$ cat src/rtl/rr_mem_scheduler_pkg.sv
// Shared definitions for the round-robin memory scheduler: default sizing,
// bus widths, FSM state encoding and the memory opcode.
package rr_mem_scheduler_pkg;

  localparam int DEF_N_CPU      = 3;
  localparam int DEF_MAX_TENURE = 16;
  localparam int ADDR_W         = 12;
  localparam int DATA_W         = 8;
  localparam int IDX_W          = 2;

  typedef enum logic [1:0] {
    IDLE = 2'd0,
    BUSY = 2'd1,
    TURN = 2'd2
  } sched_state_t;

  typedef enum logic {
    OP_READ  = 1'b0,
    OP_WRITE = 1'b1
  } opcode_t;

endpackage

$ cat src/rtl/rr_mem_scheduler_rr_pick.sv
// Combinational round-robin search: first requester after the last owner,
// wrapping around, wins.
module rr_pick
  import rr_mem_scheduler_pkg::*;
#(
  parameter int N_CPU = DEF_N_CPU
)
(
  input  logic [N_CPU-1:0] i_req,
  input  logic [IDX_W-1:0] i_last_owner,
  output logic [IDX_W-1:0] o_winner,
  output logic             o_any_req
);

  int w_idx;

  always_comb begin
    o_winner  = '0;
    o_any_req = 1'b0;
    w_idx     = 0;
    for (int i = 1; i <= N_CPU; i++) begin
      w_idx = (int'(i_last_owner) + i) % N_CPU;
      if (!o_any_req && i_req[w_idx]) begin
        o_any_req = 1'b1;
        o_winner  = IDX_W'(w_idx);
      end
    end
  end

endmodule

$ cat src/rtl/rr_mem_scheduler.sv
// Round-robin arbiter in front of a shared memory: grants one CPU at a time,
// bounds each tenure, and muxes the owner's command onto the memory port.
module rr_mem_scheduler
  import rr_mem_scheduler_pkg::*;
#(
  parameter int N_CPU      = DEF_N_CPU,
  parameter int MAX_TENURE = DEF_MAX_TENURE
)
(
  input  logic                          clk,
  input  logic                          rst,
  input  logic [N_CPU-1:0]              req_arb,
  input  logic [N_CPU-1:0][ADDR_W-1:0]  address_in,
  input  logic [N_CPU-1:0][DATA_W-1:0]  data_in,
  input  logic [N_CPU-1:0]              wr_en,
  output logic [N_CPU-1:0]              gnt_arb,
  output logic [IDX_W-1:0]              owner_id,
  output logic                          busy,
  output logic                          mem_en,
  output logic                          mem_we,
  output logic [ADDR_W-1:0]             mem_addr,
  output logic [DATA_W-1:0]             mem_wdata,
  output logic                          timeout
);

  localparam int CNT_W = (MAX_TENURE > 1) ? $clog2(MAX_TENURE) : 1;

  sched_state_t     r_state, w_state_nxt;
  logic [IDX_W-1:0] r_owner, w_owner_nxt;
  logic [IDX_W-1:0] r_last_owner, w_last_nxt;
  logic [CNT_W-1:0] r_cnt, w_cnt_nxt;
  logic [N_CPU-1:0] r_gnt, w_gnt_nxt;
  logic             r_timeout, w_timeout_nxt;
  logic [IDX_W-1:0] w_winner;
  logic             w_any_req;
  opcode_t          w_op;

  rr_pick #(.N_CPU(N_CPU)) u_rr_pick (
    .i_req        (req_arb),
    .i_last_owner (r_last_owner),
    .o_winner     (w_winner),
    .o_any_req    (w_any_req)
  );

  always_ff @(posedge clk) begin
    if (!rst) begin
      r_state      <= IDLE;
      r_owner      <= '0;
      r_last_owner <= IDX_W'(N_CPU - 1);
      r_cnt        <= '0;
      r_gnt        <= '0;
      r_timeout    <= 1'b0;
    end else begin
      r_state      <= w_state_nxt;
      r_owner      <= w_owner_nxt;
      r_last_owner <= w_last_nxt;
      r_cnt        <= w_cnt_nxt;
      r_gnt        <= w_gnt_nxt;
      r_timeout    <= w_timeout_nxt;
    end
  end

  // A release in the expiry cycle wins over revocation, so no timeout then.
  always_comb begin
    w_state_nxt   = r_state;
    w_owner_nxt   = r_owner;
    w_last_nxt    = r_last_owner;
    w_cnt_nxt     = r_cnt;
    w_gnt_nxt     = r_gnt;
    w_timeout_nxt = 1'b0;
    unique case (r_state)
      IDLE: begin
        if (w_any_req) begin
          w_state_nxt = BUSY;
          w_owner_nxt = w_winner;
          w_cnt_nxt   = '0;
          w_gnt_nxt   = N_CPU'(1) << w_winner;
        end
      end
      BUSY: begin
        if (!req_arb[r_owner]) begin
          w_state_nxt = TURN;
          w_last_nxt  = r_owner;
          w_gnt_nxt   = '0;
        end else if (r_cnt == CNT_W'(MAX_TENURE - 1)) begin
          w_state_nxt   = TURN;
          w_last_nxt    = r_owner;
          w_gnt_nxt     = '0;
          w_timeout_nxt = 1'b1;
        end else begin
          w_cnt_nxt = r_cnt + 1'b1;
        end
      end
      TURN: w_state_nxt = IDLE;
      default: w_state_nxt = IDLE;
    endcase
  end

  assign w_op = opcode_t'(wr_en[r_owner]);

  always_comb begin
    mem_en    = 1'b0;
    mem_we    = 1'b0;
    mem_addr  = '0;
    mem_wdata = '0;
    if (r_state == BUSY && req_arb[r_owner]) begin
      mem_en    = 1'b1;
      mem_we    = (w_op == OP_WRITE);
      mem_addr  = address_in[r_owner];
      mem_wdata = data_in[r_owner];
    end
  end

  assign gnt_arb  = r_gnt;
  assign owner_id = r_owner;
  assign busy     = (r_state == BUSY);
  assign timeout  = r_timeout;

endmodule

$ cat config.mk
export PLATFORM = ihp-sg13g2
export DESIGN_NAME = rr_mem_scheduler
export DESIGN_NICKNAME = d
export VERILOG_FILES = /design/src/rtl/rr_mem_scheduler_pkg.sv /design/src/rtl/rr_mem_scheduler_rr_pick.sv /design/src/rtl/rr_mem_scheduler.sv
export SDC_FILE = /design/constraint.sdc
export NUM_CORES = 1
export LEC_CHECK = 0
export BUFFER_PORTS_ARGS = -buffer_cell sg13g2_buf_4
export CORE_MARGIN = 20
export CORE_UTILIZATION = 44
export CTS_BUF_LIST = sg13g2_buf_16
export CTS_CLUSTER_DIAMETER = 40
export DETAILED_ROUTE_END_ITERATION = 10
export HOLD_SLACK_MARGIN = 0.06
export PLACE_DENSITY = 0.81
export SKIP_LAST_GASP = 1
export SLEW_MARGIN = 20
export SYNTH_ARGS = -nofsm -noshare
export SYNTH_HDL_FRONTEND = slang
export SYNTH_SLANG_ARGS = --single-unit
$ cat constraint.sdc
create_clock -name clk -period 1.3 [get_ports clk]
set_clock_uncertainty 0.15 [all_clocks]
set_input_delay 0 -clock clk [delete_from_list [all_inputs] [get_ports clk]]
set_output_delay 0 -clock clk [all_outputs]
set_load 0.01 [all_outputs]
Word-level counts from Yosys, hierarchy flattened
Cells that the tools add are included.
{"block": "word_totals", "ff_bits": 14, "inputBits": 68, "out_inout_bits": 29}
{"block": "op_classes", "addsub": 4, "div_mod_pow": 3, "magnitude_cmp": 4, "eq_ne": 7, "n_shift": 1, "mux": 42, "reduce_logical": 13}
{"cell": "32-bit by 4-bit < comparator with 1-bit output (second input constant)", "n": 3}
{"cell": "32-bit by 3-bit modulo with 32-bit output (second input constant)", "n": 3}
{"cell": "12-bit binary-select mux with 2-bit select", "n": 1}
{"cell": "12-bit two-way mux", "n": 2}
{"cell": "8-bit binary-select mux with 2-bit select", "n": 1}
{"cell": "2-bit two-way mux", "n": 8}
{"cell": "8-bit two-way mux", "n": 2}
{"cell": "1-bit two-way mux", "n": 14}
{"cell": "4-bit two-way mux", "n": 3}
{"cell": "1-bit binary-select mux with 2-bit select", "n": 5}
{"cell": "3-bit two-way mux", "n": 3}
{"cell": "4-bit one-hot mux with 2 select lines", "n": 1}
{"cell": "2-bit by 2-bit adder with 3-bit output (second input constant)", "n": 2}
{"cell": "2-bit by 1-bit != test with 1-bit output (second input constant)", "n": 3}
{"cell": "3-bit one-hot mux with 2 select lines", "n": 1}
{"cell": "2-bit AND reduction", "n": 3}
{"cell": "3-bit AND reduction", "n": 2}
{"cell": "4-bit by 1-bit adder with 4-bit output (second input constant)", "n": 1}
{"cell": "4-bit == test (second input constant)", "n": 1}
{"cell": "2-bit one-hot mux with 2 select lines", "n": 1}
{"cell": "4-bit AND reduction", "n": 1}
{"cell": "2-bit by 1-bit adder with 3-bit output (second input constant)", "n": 1}
{"cell": "1-bit logical AND", "n": 3}
{"cell": "2-bit by 3-bit < comparator with 1-bit output (second input constant)", "n": 1}
{"cell": "7 further kinds", "n": 8}

Depth between registers and ports, before layout
Gate-level depths: netlist of run 1.
{"block": "logic_depth", "depth_word": 15, "ltp_mapped": 7, "depth_no_buf": 4}

Hierarchy
A second synthesis of run 1 with hierarchy kept.
{"block": "unflattened", "cells_unflattened": 156, "area_unflattened_um2": 2201.8}
{"module": "rr_mem_scheduler", "instances": 1, "cells_each": 146, "area_per_inst_um2": 2107.5, "seq_area_each_um2": 685.8}
{"module": "rr_pick", "instances": 1, "cells_each": 10, "area_per_inst_um2": 94.3, "seq_area_each_um2": 0.0}

Worst setup path after synthesis of run 1
Ideal clock, no wire load.
{"block": "synth_timing", "path_type": "reg2reg", "start": "register r_owner[1], in the netlist owner_id[1]", "end": "register r_last_owner[1]", "arrival_time_ps": 945, "path_slack_ps": 83, "stages_incl_launch_ff": 7, "synth_period_minus_slack_ps": 1217, "cell_sequence": "dfrbpq_1 > buf_8 > mux2_1 > mux2_1 > buf_4 > a21oi_2 > mux2_1"}
{"block": "synth_between", "elab_chain_cells": 4, "elab_cells_between_ends": 6}
{"item": "from (decl)", "line": "rr_mem_scheduler.sv:29", "text": "logic [IDX_W-1:0] r_owner, w_owner_nxt;"}
{"item": "from (signal assigned)", "line": "rr_mem_scheduler.sv:55", "text": "r_owner <= w_owner_nxt;"}
{"item": "1-bit binary-select mux with 2-bit select", "line": "rr_mem_scheduler.sv:81", "text": "if (!req_arb[r_owner]) begin"}
{"item": "1-bit two-way mux (not written as such)", "line": "rr_mem_scheduler.sv:81"}
{"item": "2-bit by 1-bit != test with 1-bit output (no line)"}
{"item": "2-bit AND reduction (no line)"}
{"item": "to (signal assigned)", "line": "rr_mem_scheduler.sv:49", "text": "r_last_owner <= IDX_W'(N_CPU - 1);"}
{"item": "to (signal assigned)", "line": "rr_mem_scheduler.sv:56", "text": "r_last_owner <= w_last_nxt;"}
{"item": "to (decl)", "line": "rr_mem_scheduler.sv:30", "text": "logic [IDX_W-1:0] r_last_owner, w_last_nxt;"}
Parallel ways exist; a longest one is shown, timed or not. The select of a mux whose other input is x is not followed.
A chain may end at the register's enable or synchronous reset.

Worst setup path in the final report of run 1
{"block": "layout_timing", "start": "register r_owner[1], in the netlist owner_id[1]", "end": "output port mem_wdata[5]"}
{"block": "layout_between", "elab_chain_cells": 4, "elab_cells_between_ends": 6}
{"item": "1-bit binary-select mux with 2-bit select", "line": "rr_mem_scheduler.sv:106", "text": "if (r_state == BUSY && req_arb[r_owner]) begin"}
{"item": "1-bit two-way mux (not written as such)", "line": "rr_mem_scheduler.sv:106"}
{"item": "1-bit logical AND", "line": "rr_mem_scheduler.sv:106"}
{"item": "8-bit two-way mux *", "line": "rr_mem_scheduler.sv:106"}
{"item": "to (decl)", "line": "rr_mem_scheduler.sv:22", "text": "output logic [DATA_W-1:0] mem_wdata,"}
Every way passes the cells marked *; elsewhere a longest branch is shown, timed or not. The select of a mux whose other input is x is not followed.

==> run summary, run 1 <==
WORST SETUP PATH
----------------------------------------------------------------------------------
Worst Setup EP                                                        mem_wdata[5]
R2r setup slk                                                              0.12 ns
Worst reg-to-reg path cell count                                                 5
Critical Path Source Type                                                     flop
Slowest cell on the critical path                                         dfrbpq_1
Worst Path Required                                                        1.15 ns
Critical Setup Path Class                                                  reg2out
Signal arrival time at the worst endpoint                                  1.07 ns
Crit. End Element                                                      output port
Startpoint of the worst-slack reg-to-reg timing path                  owner_id[1]$_SDFFE_PN0P_
Ordered cell list for the critical path                               mux2_1 -> mux2_2 -> nand2_2 -> buf_2 -> nor2_1 -> buf_4
Delay of the slowest cell on the worst path                                0.19 ns
Launching instance or port of the critical path                       owner_id[1]$_SDFFE_PN0P_
Critical-path maximum fanout                                                     7
Reg-to-reg critical path endpoint                                     r_state[1]$_SDFFE_PN0P_

LOGIC SYNTHESIS
----------------------------------------------------------------------------------
Gate count after technology mapping                                            162
Most repeated cell in the gate-level netlist after synthesis                nor2_1
Synth warn                                                                       1
Commonest cells in the synthesized netlist                            nor2_1, mux2_1, a22oi_1
Largest area contributor in the netlist                                   dfrbpq_1
Number of distinct library cells after synthesis                                27
Top cells by area, synth                                              dfrbpq_1, mux2_1, a22oi_1
Main flop type after synthesis                                            dfrbpq_1
Share of the synthesized area in the top cell type                           30.3%
Summed instance area of the synthesized netlist                           2270 µm²
Synthesis-stage register bit count                                              14
Average footprint of a synthesized cell                                   14.0 µm²
Part of the Yosys area used for sequential elements                          30.3%

TIMING
----------------------------------------------------------------------------------
Setup_tns                                                                     0 ns
Min Tclk post-route                                                        1.22 ns
Fin. Hold Viols                                                                  0
Max-slew violation count                                                         0
Max-fanout violation count                                                       0
Worst Tran Pin Value                                                      0.268 ns
Share of the clock period used by the worst path after layout                93.8%
Achievable Freq                                                            820 MHz
Slew Limit Headroom                                                          89.3%
Unrepaired setup endpoints after global routing                              false
Setup violations, final                                                          0

POWER AND IR DROP
----------------------------------------------------------------------------------
Leakage power of the design                                                94.0 nW
Combinational share of power                                                 27.2%
Total net switching power                                               0.000292 W
Clock network power share                                                    30.8%
Part of the power in registers                                               42.1%
Power density over the cells                                            371 nW/µm²
Worst supply voltage drop on vdd                                         0.00480 V
Internal power summed over all cells                                     0.00118 W
Switching fraction of total power                                            19.8%
Overall Power                                                            0.00147 W

FINISH
----------------------------------------------------------------------------------
Count of fill cells added during filler insertion                              216
Final antenna diode count                                                        0
Share of cells above drive strength 1                                        39.7%
Growth of design area from synthesis to finish                               75.2%
Filler-free cell count of the finished design                                  282
Final #Nets                                                                    352

DETAILED ROUTING
----------------------------------------------------------------------------------
Number of vias after detailed routing                                         1534
Via density per instance                                                      5.44
Avg WL per Cell                                                            27.6 µm
Number of DRC markers in iteration 0                                            70
Total iterations of the first detailed-routing run                               4
Remaining number of nets flagged by the antenna check after routing              0
DRC violations left                                                              0
Total Wirelength                                                           7.80 mm

GLOBAL ROUTE
----------------------------------------------------------------------------------
Pin count of the biggest net entering global routing                             9
Global-route usage over all layers                                           8.73%
Vias in the first global route                                                1562
Total congestion overflow                                                        0
Initial antenna violation count                                                  0
First-pass GRT wire length                                                 11.3 mm

PLACED DESIGN
----------------------------------------------------------------------------------
Placer's final routability congestion estimate                               0.559
Detailed placement HPWL                                                    6.74 mm
Count of input and output buffers                                               96
Number of placed cells counting well taps                                      276

CLOCK TREE
----------------------------------------------------------------------------------
Clock latency at the later pin of the worst-skew pair                      0.12 ns
Clk Tree Root Cell                                                          buf_16
Post-CTS repair timing setup buffer count                                        0
Total CTS buffers                                                                3
Max Root-Sink Buffers                                                            2
CTS H-Tree Depth                                                                 1
CTS tree                                                                     built
Sinks on Clock Net                                                              14
Clock Pin Slew Worst Setup and Hold Paths                                  0.02 ns

FLOORPLAN
----------------------------------------------------------------------------------
Die footprint                                                            12500 µm²
Core Region                                                               4870 µm²
Vertical die dimension                                                      112 µm
Io pins                                                                         97
Well Taps                                                                        0
Initial standard-cell utilization of the core                                46.6%
Die extent in x                                                             112 µm
Rows                                                                            18

RUN
----------------------------------------------------------------------------------
Max-Cap Viols                                                                    0

OUTCOME
----------------------------------------------------------------------------------
Result of the run                                                        completed

HOLD PATH
----------------------------------------------------------------------------------
Hold crit path type                                                         in2out

-- sequential cells by signal, summed over array words and instances, names as in the netlist --
register      cells
r_cnt             4
gnt_arb           3
owner_id          2
r_last_owner      2
r_state           2
timeout           1
-- power by group through the flow --
stage	registers [W]	logic (W)	clock network (W)
2_1_floorplan	0.000622	0.000176	0
5_1_grt	0.000622	0.000431	0.000475
6_report	0.000621	0.000400	0.000453
4_1_cts	0.000620	0.000393	0.000461
3_5_place_dp	0.000624	0.000386	0
3_3_place_gp	0.000623	0.000381	0
-- how the worst min path moves through the flow --
stage / start / endpoint / slack (ns) / cells after the start
final: address_in[22] / mem_addr[10] / 0.08 / 4
after global routing: address_in[22] / mem_addr[10] / 0.1 / 4
after global placement: address_in[22] / mem_addr[10] / 0.08 / 4
after CTS: req_arb[1] / gnt_arb[2]$_SDFFE_PN0P_ / 0.07 / 5
after detailed placement: address_in[22] / mem_addr[10] / 0.08 / 4
after floorplan: address_in[22] / mem_addr[10] / -0.05 / 2
-- per-layer routing --
metal	wire (µm)	global-route usage [%]	vias up
Metal1	-	-	813
Metal2	5010	27.2	690
Metal3	2550	9.80	31
Metal4	241	0.471	0
Metal5	0	0	-
-- layout make-up --
cell class                      instances  area (µm²)  area share, %
Timing Repair Buffer                  116        1590           40.1
Multi-Input combinational cell        124        1390           35.1
Sequential cell                        14         686           17.3
Inverter                               11        59.9           1.51
Tie cell                               14         102           2.56
Clock buffer                            3         136           3.43
-- critical path: cells and delay by family (launching register included) --
| kind | cells | cell delay, ns |
|---|---|---|
| DFF | 1 | 0.19 |
| muxes | 2 | 0.30 |
| and+or+nand+nor | 2 | 0.20 |
| buffers and inverters | 2 | 0.26 |
-- cell usage in the layout (no fill, tap or decap), drive strengths merged, types with 2 or more instances in the layout --
cell type,instances
dfrbpq,14
buf,116
a221oi,2
mux2,27
a22oi,21
nor2,29
nand2,5
or2,4
tiehi,14
o21ai,5
nor3,3
and2,3
nand4,2
dlygate4sd3,3
a21oi,6
nand3,7
nor2b,3
inv,11
nand2b,2
-- through the flow --
| stage | hold WS (ns) | setup slack, ns | utilization, % | area, µm² |
|---|---|---|---|---|
| finish | 0.0756 | 0.0810 | 81.6 | 3970 |
| global route | 0.0963 | 0.0103 | 81.6 | 3970 |
| CTS | 0.0715 | 0.000455 | 81.2 | 3950 |
| detailed placement | 0.0779 | 0.105 | 77.3 | 3760 |
| global placement | 0.0779 | 0.147 | 77.3 | 3760 |
| floorplan | -0.0504 | 0.0832 | - | 2360 |
-- repair_timing --
item	in CTS	in global routing
setup endpoints to repair	1	20
hold buffers	3	0
endpoints found under the hold margin	9	0
resized for setup	1	8
-- logic make-up (layout without fill, tap and decap cells) --
kind of cell | count (synthesis) | after routing | synth area share (%)
and+or+nand+nor | 62 | 62 | 23.1
AOI/OAI and AO/OA | 35 | 35 | 16.5
muxes | 27 | 27 | 21.6
buffers and inverters | 23 | 130 | 8.17
DFF | 14 | 14 | 30.3
other | 1 | 14 | 0.320
Note: power is estimated with default switching activity, not from simulation.
==> run 2, diff against run 1 <==
ABC_AREA = 1   (was default)
CORE_UTILIZATION = 46   (was 44)
GPL_TIMING_DRIVEN = 0   (was default)
PLACE_DENSITY = 0.91   (was 0.81)
==> run summary, run 2 <==
PLACED DESIGN
-------------------------------------------------------------------------------------
Count of input and output buffers                                                  96   unchanged
Instance area after placement                                                4060 µm²   +7.9%
Detailed placement HPWL                                                       7.01 mm   +3.9%
Placer's final routability congestion estimate                                  0.565   +1.2%
Setup Slack @ Placement                                                    -0.0546 ns   -0.159 ns

POWER AND IR DROP
-------------------------------------------------------------------------------------
Switching fraction of total power                                               30.4%   +11 points
Power density over the cells                                               456 nW/µm²   +23%
Worst supply voltage drop on vdd                                            0.00587 V   +22%
Leakage power of the design                                                   85.0 nW   -9.5%
Total net switching power                                                  0.000619 W   +110%
Internal power summed over all cells                                        0.00142 W   +20%
Part of the power in registers                                                  33.9%   -8.2 points
Combinational share of power                                                    43.9%   +17 points
Clock network power share                                                       22.3%   -8.5 points
Overall Power                                                               0.00204 W   +38%

LOGIC SYNTHESIS
-------------------------------------------------------------------------------------
Gate count after technology mapping                                               234   +44%
Main flop type after synthesis                                               dfrbpq_1
Part of the Yosys area used for sequential elements                             27.4%   -2.8 points
Top cells by area, synth                                                 dfrbpq_1, nand2b_1, nand2_1
Most repeated cell in the gate-level netlist after synthesis                  nand2_1
Average footprint of a synthesized cell                                      10.7 µm²   -24%
Commonest cells in the synthesized netlist                               nand2_1, nand2b_1, nand3_1
Synthesis-stage register bit count                                                 14   unchanged
Synth warn                                                                          1   unchanged
Summed instance area of the synthesized netlist                              2500 µm²   +10%
Share of the synthesized area in the top cell type                              27.4%   -2.8 points
Number of distinct library cells after synthesis                                   17   -37%
Largest area contributor in the netlist                                      dfrbpq_1

FLOORPLAN
-------------------------------------------------------------------------------------
Io pins                                                                            97   unchanged
Die footprint                                                               12900 µm²   +3.5%
Rows                                                                               18   unchanged
Die extent in x                                                                114 µm   +1.8%
Vertical die dimension                                                         114 µm   +1.8%
Initial standard-cell utilization of the core                                   50.0%   +3.5 points
Well Taps                                                                           0   unchanged
Core Region                                                                  5000 µm²   +2.7%

CLOCK TREE
-------------------------------------------------------------------------------------
CTS H-Tree Depth                                                                    1   unchanged
Max Root-Sink Buffers                                                               2   unchanged
Sinks on Clock Net                                                                 14   unchanged
CTS tree                                                                        built
Clock latency at the later pin of the worst-skew pair                         0.12 ns   about the same
Total CTS buffers                                                                   3   unchanged
Clk Tree Root Cell                                                             buf_16
Clock Pin Slew Worst Setup and Hold Paths                                     0.02 ns   about the same

FINISH
-------------------------------------------------------------------------------------
Final standard cell area without fillers                                     4470 µm²   +13%
Utilization after layout                                                        89.5%   +8.0 points
Most frequent standard cell in the layout excluding fill and tap cells          buf_4
Commonest cells after routing, fill and taps aside                       buf_4, nand2b_1, nand2_1
Share of cells above drive strength 1                                           40.2%   +0.50 points
Final antenna diode count                                                           0   unchanged
Final #Nets                                                                       438   +24%
Growth of design area from synthesis to finish                                  79.0%
Flip-flop count of the largest register, all copies and words added                 4   unchanged
Most flops, register                                                            r_cnt

WORST SETUP PATH
-------------------------------------------------------------------------------------
Worst Path Required                                                           1.14 ns   about the same
Worst reg-to-reg path cell count                                                   10   +5
R2r setup slk                                                                -0.11 ns   -0.23 ns
Reg-to-reg critical path endpoint                                        r_last_owner[1]$_SDFFE_PN1P_
Crit. End Element                                                                flop
Startpoint of the worst-slack reg-to-reg timing path                     owner_id[0]$_SDFFE_PN0P_
Critical-path maximum fanout                                                        7   unchanged
Critical Setup Path Class                                                     reg2reg
Signal arrival time at the worst endpoint                                     1.26 ns   +0.19 ns
Critical Path Source Type                                                        flop

DETAILED ROUTING
-------------------------------------------------------------------------------------
Total iterations of the first detailed-routing run                                  4   unchanged
Via density per instance                                                         5.63   +3.4%
Number of vias after detailed routing                                            2070   +35%
DRC violations left                                                                 0   unchanged
Number of DRC markers in iteration 0                                              116   +66%
Avg WL per Cell                                                               26.0 µm   -6.1%
Total Wirelength                                                              9.55 mm   +23%
Remaining number of nets flagged by the antenna check after routing                 0   unchanged

TIMING
-------------------------------------------------------------------------------------
Fin. Hold Viols                                                                     0   unchanged
Min Tclk post-route                                                           1.41 ns   +0.195 ns
Achievable Freq                                                               707 MHz   -14%
Share of the clock period used by the worst path after layout                    109%   +15 points
Worst Tran Pin Value                                                         0.219 ns   -0.0491 ns
Setup violations, final                                                            25   +25
Setup_tns                                                                   -0.948 ns   -0.948 ns
Max-fanout violation count                                                          0   unchanged
Final worst slack                                                           -0.114 ns   -0.195 ns
Unrepaired setup endpoints after global routing                                  true
Slew Limit Headroom                                                             91.3%   +2.0 points
Max-slew violation count                                                            0   unchanged

GLOBAL ROUTE
-------------------------------------------------------------------------------------
Vias in the first global route                                                   1879   +20%
Total congestion overflow                                                           0   unchanged
First-pass GRT wire length                                                    13.2 mm   +16%
Initial antenna violation count                                                     0   unchanged
Pin count of the biggest net entering global routing                                9   unchanged
Global-route usage over all layers                                              9.59%   +0.86 points

OUTCOME
-------------------------------------------------------------------------------------
Result of the run                                                        finished with violations
Violations in the final reports                                          setup timing

HOLD PATH
-------------------------------------------------------------------------------------
Instance count along the most critical hold path                                    4   unchanged
Critical hold path startpoint                                            address_in[27]
End point of the worst hold path                                          mem_addr[3]
Hold crit path type                                                            in2out

RUN
-------------------------------------------------------------------------------------
Max-Cap Viols                                                                       0   unchanged

[run 2: worst max path at each step]
stage                                  from                      endpoint  cells past startpoint
2_1_floorplan      owner_id[0]$_SDFFE_PN0P_         r_cnt[2]$_SDFFE_PN0P_                     11
3_3_place_gp   r_last_owner[1]$_SDFFE_PN1P_      owner_id[0]$_SDFFE_PN0P_                      7
3_5_place_dp       owner_id[0]$_SDFFE_PN0P_                  mem_wdata[5]                     10
4_1_cts            owner_id[0]$_SDFFE_PN0P_                  mem_wdata[5]                      9
5_1_grt            owner_id[0]$_SDFFE_PN0P_  r_last_owner[1]$_SDFFE_PN1P_                     10
6_report           owner_id[0]$_SDFFE_PN0P_  r_last_owner[1]$_SDFFE_PN1P_                     10
[run 2: kinds of logic (layout without fill, tap and decap cells)]
group / Yosys count / count (layout) / share of synthesized area, %
xor+xnor: 1 / 1 / 0.581
buf+inv: 31 / 152 / 8.56
compound gates: 35 / 35 / 12.7
flops: 14 / 14 / 27.4
other cells: 1 / 14 / 0.290
simple gates: 152 / 152 / 50.4
[run 2: power groups by stage]
| stage | logic [W] | registers (W) | clock network [W] |
|---|---|---|---|
| after floorplan | 0.000388 | 0.000680 | 0 |
| after global placement | 0.000722 | 0.000678 | 0 |
| after detailed placement | 0.000758 | 0.000680 | 0 |
| after CTS | 0.000799 | 0.000677 | 0.000457 |
| after global routing | 0.000968 | 0.000694 | 0.000472 |
| final | 0.000894 | 0.000691 | 0.000454 |
[run 2: cell type report]
type                    count  area, µm²
plain buffers              10       76.2
repair buffers            119       1610
tie cells                  14        102
fillers                   159        523
clock buffers               3        136
flip-flops and latches     14        691
multi-input cells         188       1730
inverters                  20        131
[run 2: critical path, stage by stage (launching register included)]
cell,delay [ns]
dfrbpq_2,0.24
inv_8,0.04
nand2_2,0.04
nand3_1,0.12
o21ai_1,0.10
buf_2,0.12
nand2_1,0.12
nand2_2,0.10
nor2_1,0.05
a21oi_1,0.09
nand2_1,0.09
[run 2: repair_timing]
item | CTS | global route
resized for setup | 7 | 39
pin swaps | 2 | 6
setup buffers | 7 | 5
hold endpoints to repair | 10 | 0
endpoints found under the setup margin | 20 | 33
hold buffers | 1 | 0
[run 2: through the flow]
stage,hold slack [ns],cells
2_1_floorplan,-0.0810,247
3_3_place_gp,0.0264,343
4_1_cts,0.0699,364
6_report,0.0714,368
5_1_grt,0.0804,368
3_5_place_dp,0.0297,353
[run 2: metal layers]
metal	vias to the layer above	wire length, µm	part of all wire, %	GRT usage, %
Metal5	-	0	0	0
Metal4	0	888	9.3	0.417
Metal3	129	3250	34	11.4
Metal2	927	5420	57	28.9
Metal1	1014	-	-	-
